File: config.mk
export PLATFORM = asap7
export DESIGN_NAME = fetch_queue
export DESIGN_NICKNAME = d
export VERILOG_FILES = /design/src/rtl/fetch_queue_pkg.sv /design/src/rtl/fetch_queue_mem.sv /design/src/rtl/fetch_queue.sv
export SDC_FILE = /design/constraint.sdc
export NUM_CORES = 1
export LEC_CHECK = 0
export ABC_AREA = 1
export BUFFER_PORTS_ARGS = -buffer_cell BUFx2_ASAP7_75t_R
export CELL_PAD_IN_SITES_DETAIL_PLACEMENT = 0
export CELL_PAD_IN_SITES_GLOBAL_PLACEMENT = 1
export CORE_MARGIN = 2.5
export CORE_UTILIZATION = 36
export CORNER = TC
export DETAILED_ROUTE_END_ITERATION = 16
export GPL_TIMING_DRIVEN = 0
export MAX_ROUTING_LAYER = M5
export PLACE_DENSITY_LB_ADDON = 0.12
export SLEW_MARGIN = 40
export SYNTH_ARGS = -nofsm -noshare
export SYNTH_HDL_FRONTEND = slang
export SYNTH_HIERARCHICAL = 1
export SYNTH_MINIMUM_KEEP_SIZE = 0
export SYNTH_SLANG_ARGS = --single-unit
File: constraint.sdc
# times in ps, capacitances in fF
create_clock -name clk -period 260 [get_ports clk]
set_clock_uncertainty 10 [all_clocks]
set_input_delay 39 -clock clk [delete_from_list [all_inputs] [get_ports clk]]
set_output_delay 39 -clock clk [all_outputs]
set_load 5 [all_outputs]
File: src/rtl/fetch_queue_pkg.sv
// Shared types and constants for the instruction fetch queue.
// Entries carry the {pc, instr} pair handed over from the fetch unit.
package fq_pkg;

    localparam int          FQ_DEPTH = 4;
    localparam logic [31:0] FQ_NOP   = 32'h0;
    localparam int          FQ_PTR_W = $clog2(FQ_DEPTH);
    localparam int          FQ_CNT_W = $clog2(FQ_DEPTH + 1);

    typedef struct packed {
        logic [31:0] pc;
        logic [31:0] instr;
    } fq_entry_t;

endpackage

File: src/rtl/fetch_queue_mem.sv
// Entry storage for the fetch queue: synchronous write, asynchronous read.
// Contents are never cleared; the top only exposes entries it knows are valid.
module fetch_queue_mem
    import fq_pkg::*;
#(
    parameter int DEPTH = FQ_DEPTH,
    parameter int PW    = $clog2(DEPTH)
) (
    input  logic          clk,
    input  logic          we_i,
    input  logic [PW-1:0] waddr_i,
    input  fq_entry_t     wdata_i,
    input  logic [PW-1:0] raddr_i,
    output fq_entry_t     rdata_o
);

    fq_entry_t mem_q [DEPTH];

    always_ff @(posedge clk) begin
        if (we_i) begin
            mem_q[waddr_i] <= wdata_i;
        end
    end

    assign rdata_o = mem_q[raddr_i];

endmodule

File: src/rtl/fetch_queue.sv
// Fetch queue between IFU and decode: small FIFO of {pc, instr} with flush.
// Optional build macro FETCH_QUEUE_BYPASS_EN adds a zero-latency path when empty.
module fetch_queue
    import fq_pkg::*;
#(
    parameter int          DEPTH = FQ_DEPTH,
    parameter logic [31:0] NOP   = FQ_NOP
) (
    input  logic                       clk,
    input  logic                       reset,
    input  logic                       flush,
    input  logic                       in_valid,
    output logic                       in_ready,
    input  logic [31:0]                in_pc,
    input  logic [31:0]                in_instr,
    output logic                       out_valid,
    input  logic                       out_ready,
    output logic [31:0]                out_pc,
    output logic [31:0]                out_instr,
    output logic [$clog2(DEPTH+1)-1:0] count
);

    localparam int PW = $clog2(DEPTH);
    localparam int CW = $clog2(DEPTH + 1);

    logic [PW-1:0] wr_ptr_q, wr_ptr_d;
    logic [PW-1:0] rd_ptr_q, rd_ptr_d;
    logic [CW-1:0] count_q, count_d;

    fq_entry_t in_entry;
    fq_entry_t head_entry;
    logic      empty;
    logic      byp_active;
    logic      push;
    logic      pop;
    logic      mem_we;
    logic      mem_pop;

    assign in_entry = '{pc: in_pc, instr: in_instr};
    assign empty    = (count_q == '0);

`ifdef FETCH_QUEUE_BYPASS_EN
    assign byp_active = empty & in_valid & ~flush;
`else
    assign byp_active = 1'b0;
`endif

    // Readiness is purely a function of occupancy, so a full queue never
    // accepts on the strength of a same-cycle pop.
    assign in_ready  = (count_q < CW'(DEPTH));
    assign out_valid = ~empty | byp_active;

    assign push = in_valid & in_ready & ~flush;
    assign pop  = out_valid & out_ready & ~flush;

    // A bypassed entry that decode takes immediately never touches storage.
    assign mem_we  = push & ~(byp_active & out_ready);
    assign mem_pop = pop & ~empty;

    fetch_queue_mem #(
        .DEPTH (DEPTH),
        .PW    (PW)
    ) u_mem (
        .clk     (clk),
        .we_i    (mem_we),
        .waddr_i (wr_ptr_q),
        .wdata_i (in_entry),
        .raddr_i (rd_ptr_q),
        .rdata_o (head_entry)
    );

    always_comb begin
        out_pc    = 32'h0;
        out_instr = NOP;
        if (!empty) begin
            out_pc    = head_entry.pc;
            out_instr = head_entry.instr;
        end else if (byp_active) begin
            out_pc    = in_entry.pc;
            out_instr = in_entry.instr;
        end
    end

    always_comb begin
        wr_ptr_d = wr_ptr_q;
        rd_ptr_d = rd_ptr_q;
        count_d  = count_q;
        if (mem_we) begin
            wr_ptr_d = wr_ptr_q + PW'(1);
        end
        if (mem_pop) begin
            rd_ptr_d = rd_ptr_q + PW'(1);
        end
        case ({mem_we, mem_pop})
            2'b10:   count_d = count_q + CW'(1);
            2'b01:   count_d = count_q - CW'(1);
            default: count_d = count_q;
        endcase
    end

    always_ff @(posedge clk) begin
        if (!reset) begin
            wr_ptr_q <= '0;
            rd_ptr_q <= '0;
            count_q  <= '0;
        end else if (flush) begin
            wr_ptr_q <= '0;
            rd_ptr_q <= '0;
            count_q  <= '0;
        end else begin
            wr_ptr_q <= wr_ptr_d;
            rd_ptr_q <= rd_ptr_d;
            count_q  <= count_d;
        end
    end

    assign count = count_q;

endmodule

==> flow_summary.ini, run 1 <==
[worst_setup_path]
crit_buf_inv = 5
critPathTopFamily = buffers and inverters
critical_path.cell_chain = INVx2 -> INVx4 -> BUFx12f -> BUFx6f -> NOR2x1 -> NOR2x1 -> NOR2x1 -> AND2x4 -> BUFx3
cp.required_ps = 211
startpoint_type = register
rrSetupSlack_ps = -51
cp_max_fo = 10
reg2reg_depth = 11
critical_path.most_common_cell = NOR2x1
end_kind = output port
r2r-start = count[2]
max_stage_delay_ps = 58
crit-reg2reg-capture = u_mem/mem_q[2][52]
worstSetupPathType = reg -> out
arrival_ps = 333
worst_path_max_delay_cell = DFFHQNx1

[routing]
drc = 0
via_per_inst = 6.42
drtIter0Drc = 141
dr.pass1.iters = 3
num_vias = 16500
post_drt_wl_per_cell_um = 2.48
routed_wl_mm = 6.36
antenna_left = 0

[global_route]
grt_pass1_vias = 15700
grt_util_all_layers_pct = 9.89
grt_pass1_wl_mm = 9.24
grt_max_degree = 22
grt-ovfl-total = 0

[hold_path]
min_from = in_instr[9]
hold_depth = 5
hold_end = u_mem/mem_q[2][9]
hp-class = in -> reg

[synthesis]
synth_largest_area_cell = DFFHQNx1
synth.avg_cell_area_um2 = 0.127
syn_inst = 1948
seq_area_frac_synth_pct = 31.0
async_flop_share_pct = 0
synthTopCellsByArea = DFFHQNx1 31%, OAI21x1 24%, NOR2x1 12%
syn_nets = 2017
synth_cell_types = 26
ys_ff_latch = 263
ys_warn_count = 33
yosysTopAreaCellShare_pct = 31.0
synthFlopType = DFFHQNx1
syn_area_um2 = 248

[pwr]
p_int_mw = 2.30
pwr-share-seq_pct = 45.7
p_clk_share_pct = 33.9
p_per_area_mw_per_mm2 = 10700
pwr-share-comb_pct = 20.4
power.switching_uw = 955
ir_worst_vdd_mv = 5.98
netSwitchingFraction_pct = 29.4
leakage_nw = 314

[final_layout]
syn_to_final_growth_pct = 23.1
nets = 2381
final_common_cell = OAI21x1
drive_gt1_share_pct = 31.2
diodes = 0
final_cell_mix = 518 x OAI21x1, 332 x INVx1, 316 x NOR2x1

[clock_network]
cts_tree = done
cts_buffer_depth = 3
htree_levels = 1
cts-root-buf = BUFx8
clk_latency_ps = 90
path_clk_slew_ps = 19
clock-sinks = 263
cts_buffers = 18

[place]
place.gp.congestion = 0.574
dp_hpwl_mm = 4.44
io_buffers = 137
dp_slack_ps = -61.7

[floorplan]
rows = 96
die_y_um = 31.2
core_region_area_um2 = 677
fp.dieW_um = 31.2
io_pins = 138
die_area_um2 = 975
initial_utilization_pct = 36.5

[outcome]
violations = setup timing
status = complete, but fails checks

[timing]
period_share_pct = 147
setup_viol = 324
rsz0062_at_grt = yes
fin_crit_ps = 382
max_clock_freq_ghz = 2.62
slew_headroom_pct = 75.2
hold_viol = 0
whs_ps = 4.65
worst_pin_slew_ps = 79.3
final_max_slew_viol_count = 0
setup_ws_ps = -122

[flow_run]
cap_viol_max_count = 0
## Yosys cell counts (4+ instances only)
cell / count
BUFx4f: 12
DFFHQNx1: 263
AOI21x1: 5
BUFx3: 67
OAI21x1: 518
INVx2: 4
BUFx6f: 25
NAND2x1: 90
NOR2x1: 326
BUFx2: 25
NAND2x2: 43
AND2x2: 65
NAND3x1: 92
BUFx12f: 20
NOR2x2: 4
INVx1: 335
NAND3x2: 41
## kinds of logic after synthesis
kind of cell	count (synthesis)	share of synthesized area (%)
AOI/OAI and AO/OA	528	24.9
xor gates and xnor gates	1	0.0648
buffers and inverters	489	13.3
and+or+nand+nor	667	30.8
DFF	263	31.0
## per-stage QoR
| stage | setup TNS [ps] | instances | total power, mW | instance area, um^2 | util [%] |
|---|---|---|---|---|---|
| after global placement | -9594 | 2326 | 2.11 | 270 | 39.8 |
| after detailed placement | -10016 | 2326 | 2.11 | 270 | 39.8 |
| final | -16144 | 2565 | 3.25 | 305 | 45.0 |
| after CTS | -14653 | 2527 | 3.25 | 297 | 43.9 |
| after floorplan | -5150 | 1948 | 2.00 | 253 | - |
| after global routing | -19447 | 2565 | 3.35 | 305 | 45.0 |
## worst register-to-register path: stages, from the launching register on
cell      delay (ps)
DFFHQNx2          62
BUFx6f            25
BUFx6f            19
NAND2x2           13
NOR2x2            23
INVx2             17
NOR2x2            15
BUFx6f            24
BUFx12f           20
BUFx12f           34
NAND3x2           31
NAND2x2           10
## flip-flops by register name, summed over array words and instances (netlist names)
| name | cells |
|---|---|
| rd_ptr_q | 2 |
| wr_ptr_q | 2 |
| u_mem/mem_q | 256 |
| count | 3 |
## what timing repair did
action	in CTS	in global routing
endpoints found under the hold margin	262	7
setup buffers	7	21
endpoints found under the setup margin	319	323
pin swaps	3	34
cloned	5	13
resized for setup	213	87
hold buffers	157	5
## power groups by stage
stage,Combinational (mW),Sequential (mW),Clock [mW]
after floorplan,0.487,1.52,0
after global placement,0.584,1.52,0
after detailed placement,0.590,1.52,0
after CTS,0.643,1.49,1.12
after global routing,0.701,1.49,1.16
final,0.663,1.48,1.10
## per-layer routing
layer,wire length [um],vias up,global-route usage [%]
M7,0,-,-
M6,0,0,-
M5,160,0,1.30
M4,342,102,1.62
M3,3050,470,15.5
M2,2800,9197,18.3
M1,-,6702,-
## final cells by class
type,count,area (um^2)
Fill cell,3507,373
Tap cell,241,7.03
Clock buffer,27,7.46
Timing Repair Buffer,345,31.5
Sequential cell,263,76.7
Inverter,340,15.1
Buffer,148,24.7
Clock inverter,5,0.919
Multi-Input combinational cell,1196,141
## worst max path at each step
stage	startpoint	to	slack, ps	cells after the start
finish	rd_ptr_q[0]	out_instr[12]	-122	9
global route	rd_ptr_q[0]	out_pc[27]	-139	9
CTS	rd_ptr_q[0]	out_pc[27]	-129	9
detailed placement	rd_ptr_q[1]	out_instr[13]	-62	8
global placement	rd_ptr_q[1]	out_instr[13]	-60	8
floorplan	count[2]	u_mem/mem_q[2][31]	-23	9
Power figures use the tool's default switching activity.
==> run 2: changes to the inputs <==
--- a/config.mk
+++ b/config.mk
@@ -8,7 +8,7 @@
 export ABC_AREA = 1
 export BUFFER_PORTS_ARGS = -buffer_cell BUFx2_ASAP7_75t_R
 export CELL_PAD_IN_SITES_DETAIL_PLACEMENT = 0
-export CELL_PAD_IN_SITES_GLOBAL_PLACEMENT = 1
+export CELL_PAD_IN_SITES_GLOBAL_PLACEMENT = 2
 export CORE_MARGIN = 2.5
 export CORE_UTILIZATION = 36
 export CORNER = TC
==> run 2 against run 1 <==
The flow still finishes with violations (setup timing). Critical path depth is the same. Highest routed layer unchanged. Sequential power about the same. Sequential share of layout area shrank 1.9 points. Sequential cell count stayed put. Die area is the same. First-iteration DRC count is 35% higher.
==> flow_summary.ini, run 2 (synthesis gave the netlist of run 1 again) <==
[routing]
dr_wl_m4_um = 392
drtIter0Drc = 191
routed_wl_mm = 7.06
drc = 0
dr.pass1.iters = 4
antenna_left = 0
num_vias = 17200
post_drt_wl_per_cell_um = 2.69
m2Wirelength_mm = 3.19
via_per_inst = 6.54
wl_m3_mm = 3.35

[final_layout]
nets = 2443
multiInputGateArea_um2 = 148
diodes = 0
fillers = 3554
final_common_cell = OAI21x1
ff_latch_area_um2 = 76.7
postLayoutCoreUtil_pct = 48.6
final_cell_mix = 518 x OAI21x1, 332 x INVx1, 285 x NOR2x1
syn_to_final_growth_pct = 32.9
largest_register = u_mem/mem_q
drive_gt1_share_pct = 35.6
largest_reg_flops = 256

[timing]
setup_viol = 324
fin_crit_ps = 383
rsz0062_at_grt = yes
setup_ws_ps = -123
max_clock_freq_ghz = 2.61
worst_pin_slew_ps = 98.8
period_share_pct = 147
final_max_slew_viol_count = 0
slew_headroom_pct = 69.1
hold_viol = 0

[worst_setup_path]
cp_max_fo = 7
rrSetupSlack_ps = -70
cp.required_ps = 211
cp-endpoint = out_pc[11]
crit-reg2reg-capture = u_mem/mem_q[0][22]
end_kind = output port
crit_start = rd_ptr_q[0]
reg2reg_depth = 12
startpoint_type = register
r2r-start = count[2]
arrival_ps = 334
worstSetupPathType = reg -> out

[floorplan]
initial_utilization_pct = 36.5
io_pins = 138
rows = 96
die_y_um = 31.2
core_region_area_um2 = 677
fp.dieW_um = 31.2
die_area_um2 = 975

[outcome]
violations = setup timing
status = complete, but fails checks

[clock_network]
clock-sinks = 263
clk_latency_ps = 88
cts-root-buf = BUFx8
path_clk_slew_ps = 15
cts_buffer_depth = 3
htree_levels = 1
cts_tree = done
cts_buffers = 18

[hold_path]
hp-class = in -> reg

[pwr]
p_per_area_mw_per_mm2 = 9770
ir_worst_vdd_mv = 4.94
total_power_mw = 3.22
leakage_nw = 373

[global_route]
grt-ovfl-total = 0
grt_util_all_layers_pct = 10.3
grt_pass1_vias = 15600
grt_pass1_wl_mm = 9.53
grt_max_degree = 21

[flow_run]
cap_viol_max_count = 0

[place]
dp_hpwl_mm = 4.49
io_buffers = 137
dp_slack_ps = -62.5
place.gp.congestion = 0.582
## run 2: worst min-delay path by stage
stage,startpoint,to,slack [ps],depth (start not counted)
3_3_place_gp,u_mem/mem_q[3][53],u_mem/mem_q[3][53],55,3
2_1_floorplan,in_pc[2],u_mem/mem_q[0][34],38,2
4_1_cts,in_instr[17],u_mem/mem_q[0][17],0.4,5
5_1_grt,in_pc[22],u_mem/mem_q[2][54],2,5
3_5_place_dp,u_mem/mem_q[1][16],u_mem/mem_q[1][16],55,3
6_report,in_valid,wr_ptr_q[0],5,4
## run 2: metrics by stage
stage	std cells	TNS [ps]	hold WS [ps]	instance area [um^2]
floorplan	1948	-5150	37.7	253
global placement	2326	-9382	54.9	270
detailed placement	2326	-9864	55.1	270
CTS	2525	-15427	0.431	300
global route	2626	-24746	2.24	329
finish	2626	-21328	5.19	329
## run 2: critical path, stage by stage (launching register included)
cell	delay, ps
DFFHQNx1	60
INVx2	25
INVx5	20
BUFx12f	26
BUFx12f	23
NOR2x2	10
NOR2x1	12
NOR2x1	19
AND2x2	25
BUFx6f	19
## run 2: timing repair
| item | in CTS | in global routing |
|---|---|---|
| hold buffers | 138 | 0 |
| pin swaps | 25 | 128 |
| cloned | 15 | 49 |
| resized for setup | 282 | 305 |
| endpoints found under the setup margin | 315 | 324 |
| hold endpoints to repair | 262 | 0 |
| setup buffers | 15 | 53 |
## run 2: area by class of cell
type | count | area share (%)
Buffer | 149 | 8.29
Sequential cell | 263 | 23.3
Multi-Input combinational cell | 1196 | 44.8
Clock inverter | 2 | 0.0665
Timing Repair Buffer | 406 | 14.7
Clock buffer | 29 | 2.03
Tap cell | 241 | 2.14
Inverter | 340 | 4.60
## run 2: power by group
| part | total, mW | internal, mW | switching (mW) |
|---|---|---|---|
| clock | 0.997 | 0.529 | 0.469 |
| combinational | 0.727 | 0.322 | 0.404 |
| sequential | 1.49 | 1.40 | 0.0954 |
## run 2: routing by layer
layer | vias up | track usage [%] | part of all wire [%]
M7 | - | - | 0
M6 | 0 | - | 0
M5 | 0 | 1.14 | 1.9
M4 | 102 | 1.78 | 5.6
M3 | 535 | 15.7 | 47
M2 | 9730 | 19.6 | 45
M1 | 6801 | - | -
==> run 3: changes to the inputs <==
--- a/config.mk
+++ b/config.mk
@@ -10,12 +10,13 @@
 export CELL_PAD_IN_SITES_DETAIL_PLACEMENT = 0
 export CELL_PAD_IN_SITES_GLOBAL_PLACEMENT = 2
 export CORE_MARGIN = 2.5
-export CORE_UTILIZATION = 36
+export CORE_UTILIZATION = 37
 export CORNER = TC
 export DETAILED_ROUTE_END_ITERATION = 16
 export GPL_TIMING_DRIVEN = 0
 export MAX_ROUTING_LAYER = M5
 export PLACE_DENSITY_LB_ADDON = 0.12
+export RECOVER_POWER = 100
 export SLEW_MARGIN = 40
 export SYNTH_ARGS = -nofsm -noshare
 export SYNTH_HDL_FRONTEND = slang
==> run 3 against run 2 <==
The flow still finishes with violations (setup timing). Register-to-register slack lost 7 ps. Die area shrank 2.3%. First-iteration DRC count shrank 21%. Worst hold slack lost 0.21 ps. Routed wire length shrank 12%. Sequential share of layout area grew 2.4 points. Worst setup slack lost 7.2 ps. Critical path depth shrank 1. Clock power grew 8%. Sequential power is essentially flat. Critical endpoint is now out_pc[26].
==> flow_summary.ini, run 3 (synthesis gave the netlist of run 1 again) <==
[timing]
tns_ps = -21705
worst_pin_slew_ps = 87.2
fin_crit_ps = 390
hold_viol = 0
period_share_pct = 150
max_clock_freq_ghz = 2.56
setup_viol = 325
rsz0062_at_grt = yes
final_max_slew_viol_count = 0
slew_headroom_pct = 72.8
setup_ws_ps = -130

[outcome]
status = complete, but fails checks
violations = setup timing

[worst_setup_path]
startpoint_type = register
worst_path_max_delay_cell = DFFHQNx1
end_kind = output port
cp.required_ps = 211
max_stage_delay_ps = 64
arrival_ps = 341
worstSetupPathType = reg -> out
cp_max_fo = 10
critical_path.cell_chain = INVx2 -> BUFx6f -> BUFx6f -> OAI21x1 -> NOR2x1 -> NOR2x1 -> AND2x2 -> BUFx3

[clock_network]
cts_buffer_depth = 3
htree_levels = 1
cts-root-buf = BUFx8
path_clk_slew_ps = 18
cts_buffers = 18
cts_tree = done
clock-sinks = 263
clk_latency_ps = 88

[pwr]
leakage_nw = 300
p_per_area_mw_per_mm2 = 10800
total_power_mw = 3.20
ir_worst_vdd_mv = 4.37

[place]
dp_hpwl_mm = 4.42
dp_slack_ps = -60.4
place.gp.congestion = 0.568
io_buffers = 137
placed_area_um2 = 269

[routing]
dr.pass1.iters = 4
wl_m3_mm = 3.02
dr_wl_m4_um = 279
routed_wl_mm = 6.24
num_vias = 16100
m2Wirelength_mm = 2.80
post_drt_wl_per_cell_um = 2.48
drtIter0Drc = 151
via_per_inst = 6.38
antenna_left = 0
drc = 0

[floorplan]
io_pins = 138
die_area_um2 = 953
initial_utilization_pct = 37.4
die_y_um = 30.9
rows = 95
core_region_area_um2 = 662
fp.dieW_um = 30.9

[final_layout]
diodes = 0
postLayoutCoreUtil_pct = 45.0
syn_to_final_growth_pct = 20.3
final_common_cell = OAI21x1
largest_register = u_mem/mem_q
fin_area_um2 = 298
nets = 2338
ff_latch_area_um2 = 76.7
multiInputGateArea_um2 = 141
largest_reg_flops = 256
final_cell_mix = 518 x OAI21x1, 332 x INVx1, 322 x NOR2x1
fillers = 3526
drive_gt1_share_pct = 29.6

[hold_path]
hp-class = in -> reg

[global_route]
grt_pass1_wl_mm = 9.21
grt-ovfl-total = 0
grt_util_all_layers_pct = 10.0
grt_max_degree = 21
grt_pass1_vias = 15300

[flow_run]
cap_viol_max_count = 0
==> run 3: cell types whose count changed in the layout (fill, tap and decap cells not counted), sizes merged <==
cell / before / now
INV: 342 / 340
BUF: 584 / 481
==> run 3: per-stage QoR <==
stage               hold WS [ps]  cells
finish                      4.98   2518
global route               0.652   2518
CTS                        0.350   2497
detailed placement          55.0   2323
global placement            54.9   2323
floorplan                   37.7   1948
==> run 3: final cells by class <==
type / instances / area share (%)
timing repair buffer: 301 / 8.68
buffer: 149 / 8.11
inverter: 340 / 5.06
multi-input combinational: 1196 / 47.5
tap: 238 / 2.33
sequential: 263 / 25.7
clock buffer: 31 / 2.60
==> run 3: what timing repair did <==
item	in CTS	in global routing
setup endpoints to repair	312	323
gates resized for setup	78	148
hold buffers	136	0
pin swaps	5	18
gates cloned	2	5
setup buffers	5	16
hold endpoints to repair	262	0
==> run 3: where the power goes <==
group          leakage (nW)  switching (mW)  total [mW]  internal, mW
logic                   230           0.376       0.643         0.267
registers              58.9          0.0881        1.48          1.40
clock network          11.8           0.461        1.08         0.616
==> run 3: per-layer routing <==
metal	GRT usage, %	part of all wire (%)	vias up
M1	-	-	6611
M2	18.6	45	8928
M3	15.8	48	412
M4	1.59	4.5	104
M5	1.20	2.3	0
M6	-	0	0
M7	-	0	-
==> run 3: worst paths after layout <==
path,startpoint,slack [ps],endpoint,cells past startpoint
setup reg to reg,count[2],-77,u_mem/mem_q[1][34],10
hold / removal,in_instr[20],5,u_mem/mem_q[2][20],5
setup / recovery,rd_ptr_q[0],-130,out_pc[26],8
hold reg to reg,u_mem/mem_q[3][15],55,u_mem/mem_q[3][15],3
==> run 3: critical path: cells and delay by family (launching register included) <==
kind | cells | cell delay, ps
buffers and inverters | 4 | 105
flip-flops | 1 | 64
AND/OR/NAND/NOR | 3 | 54
AO/OA/AOI/OAI | 1 | 16
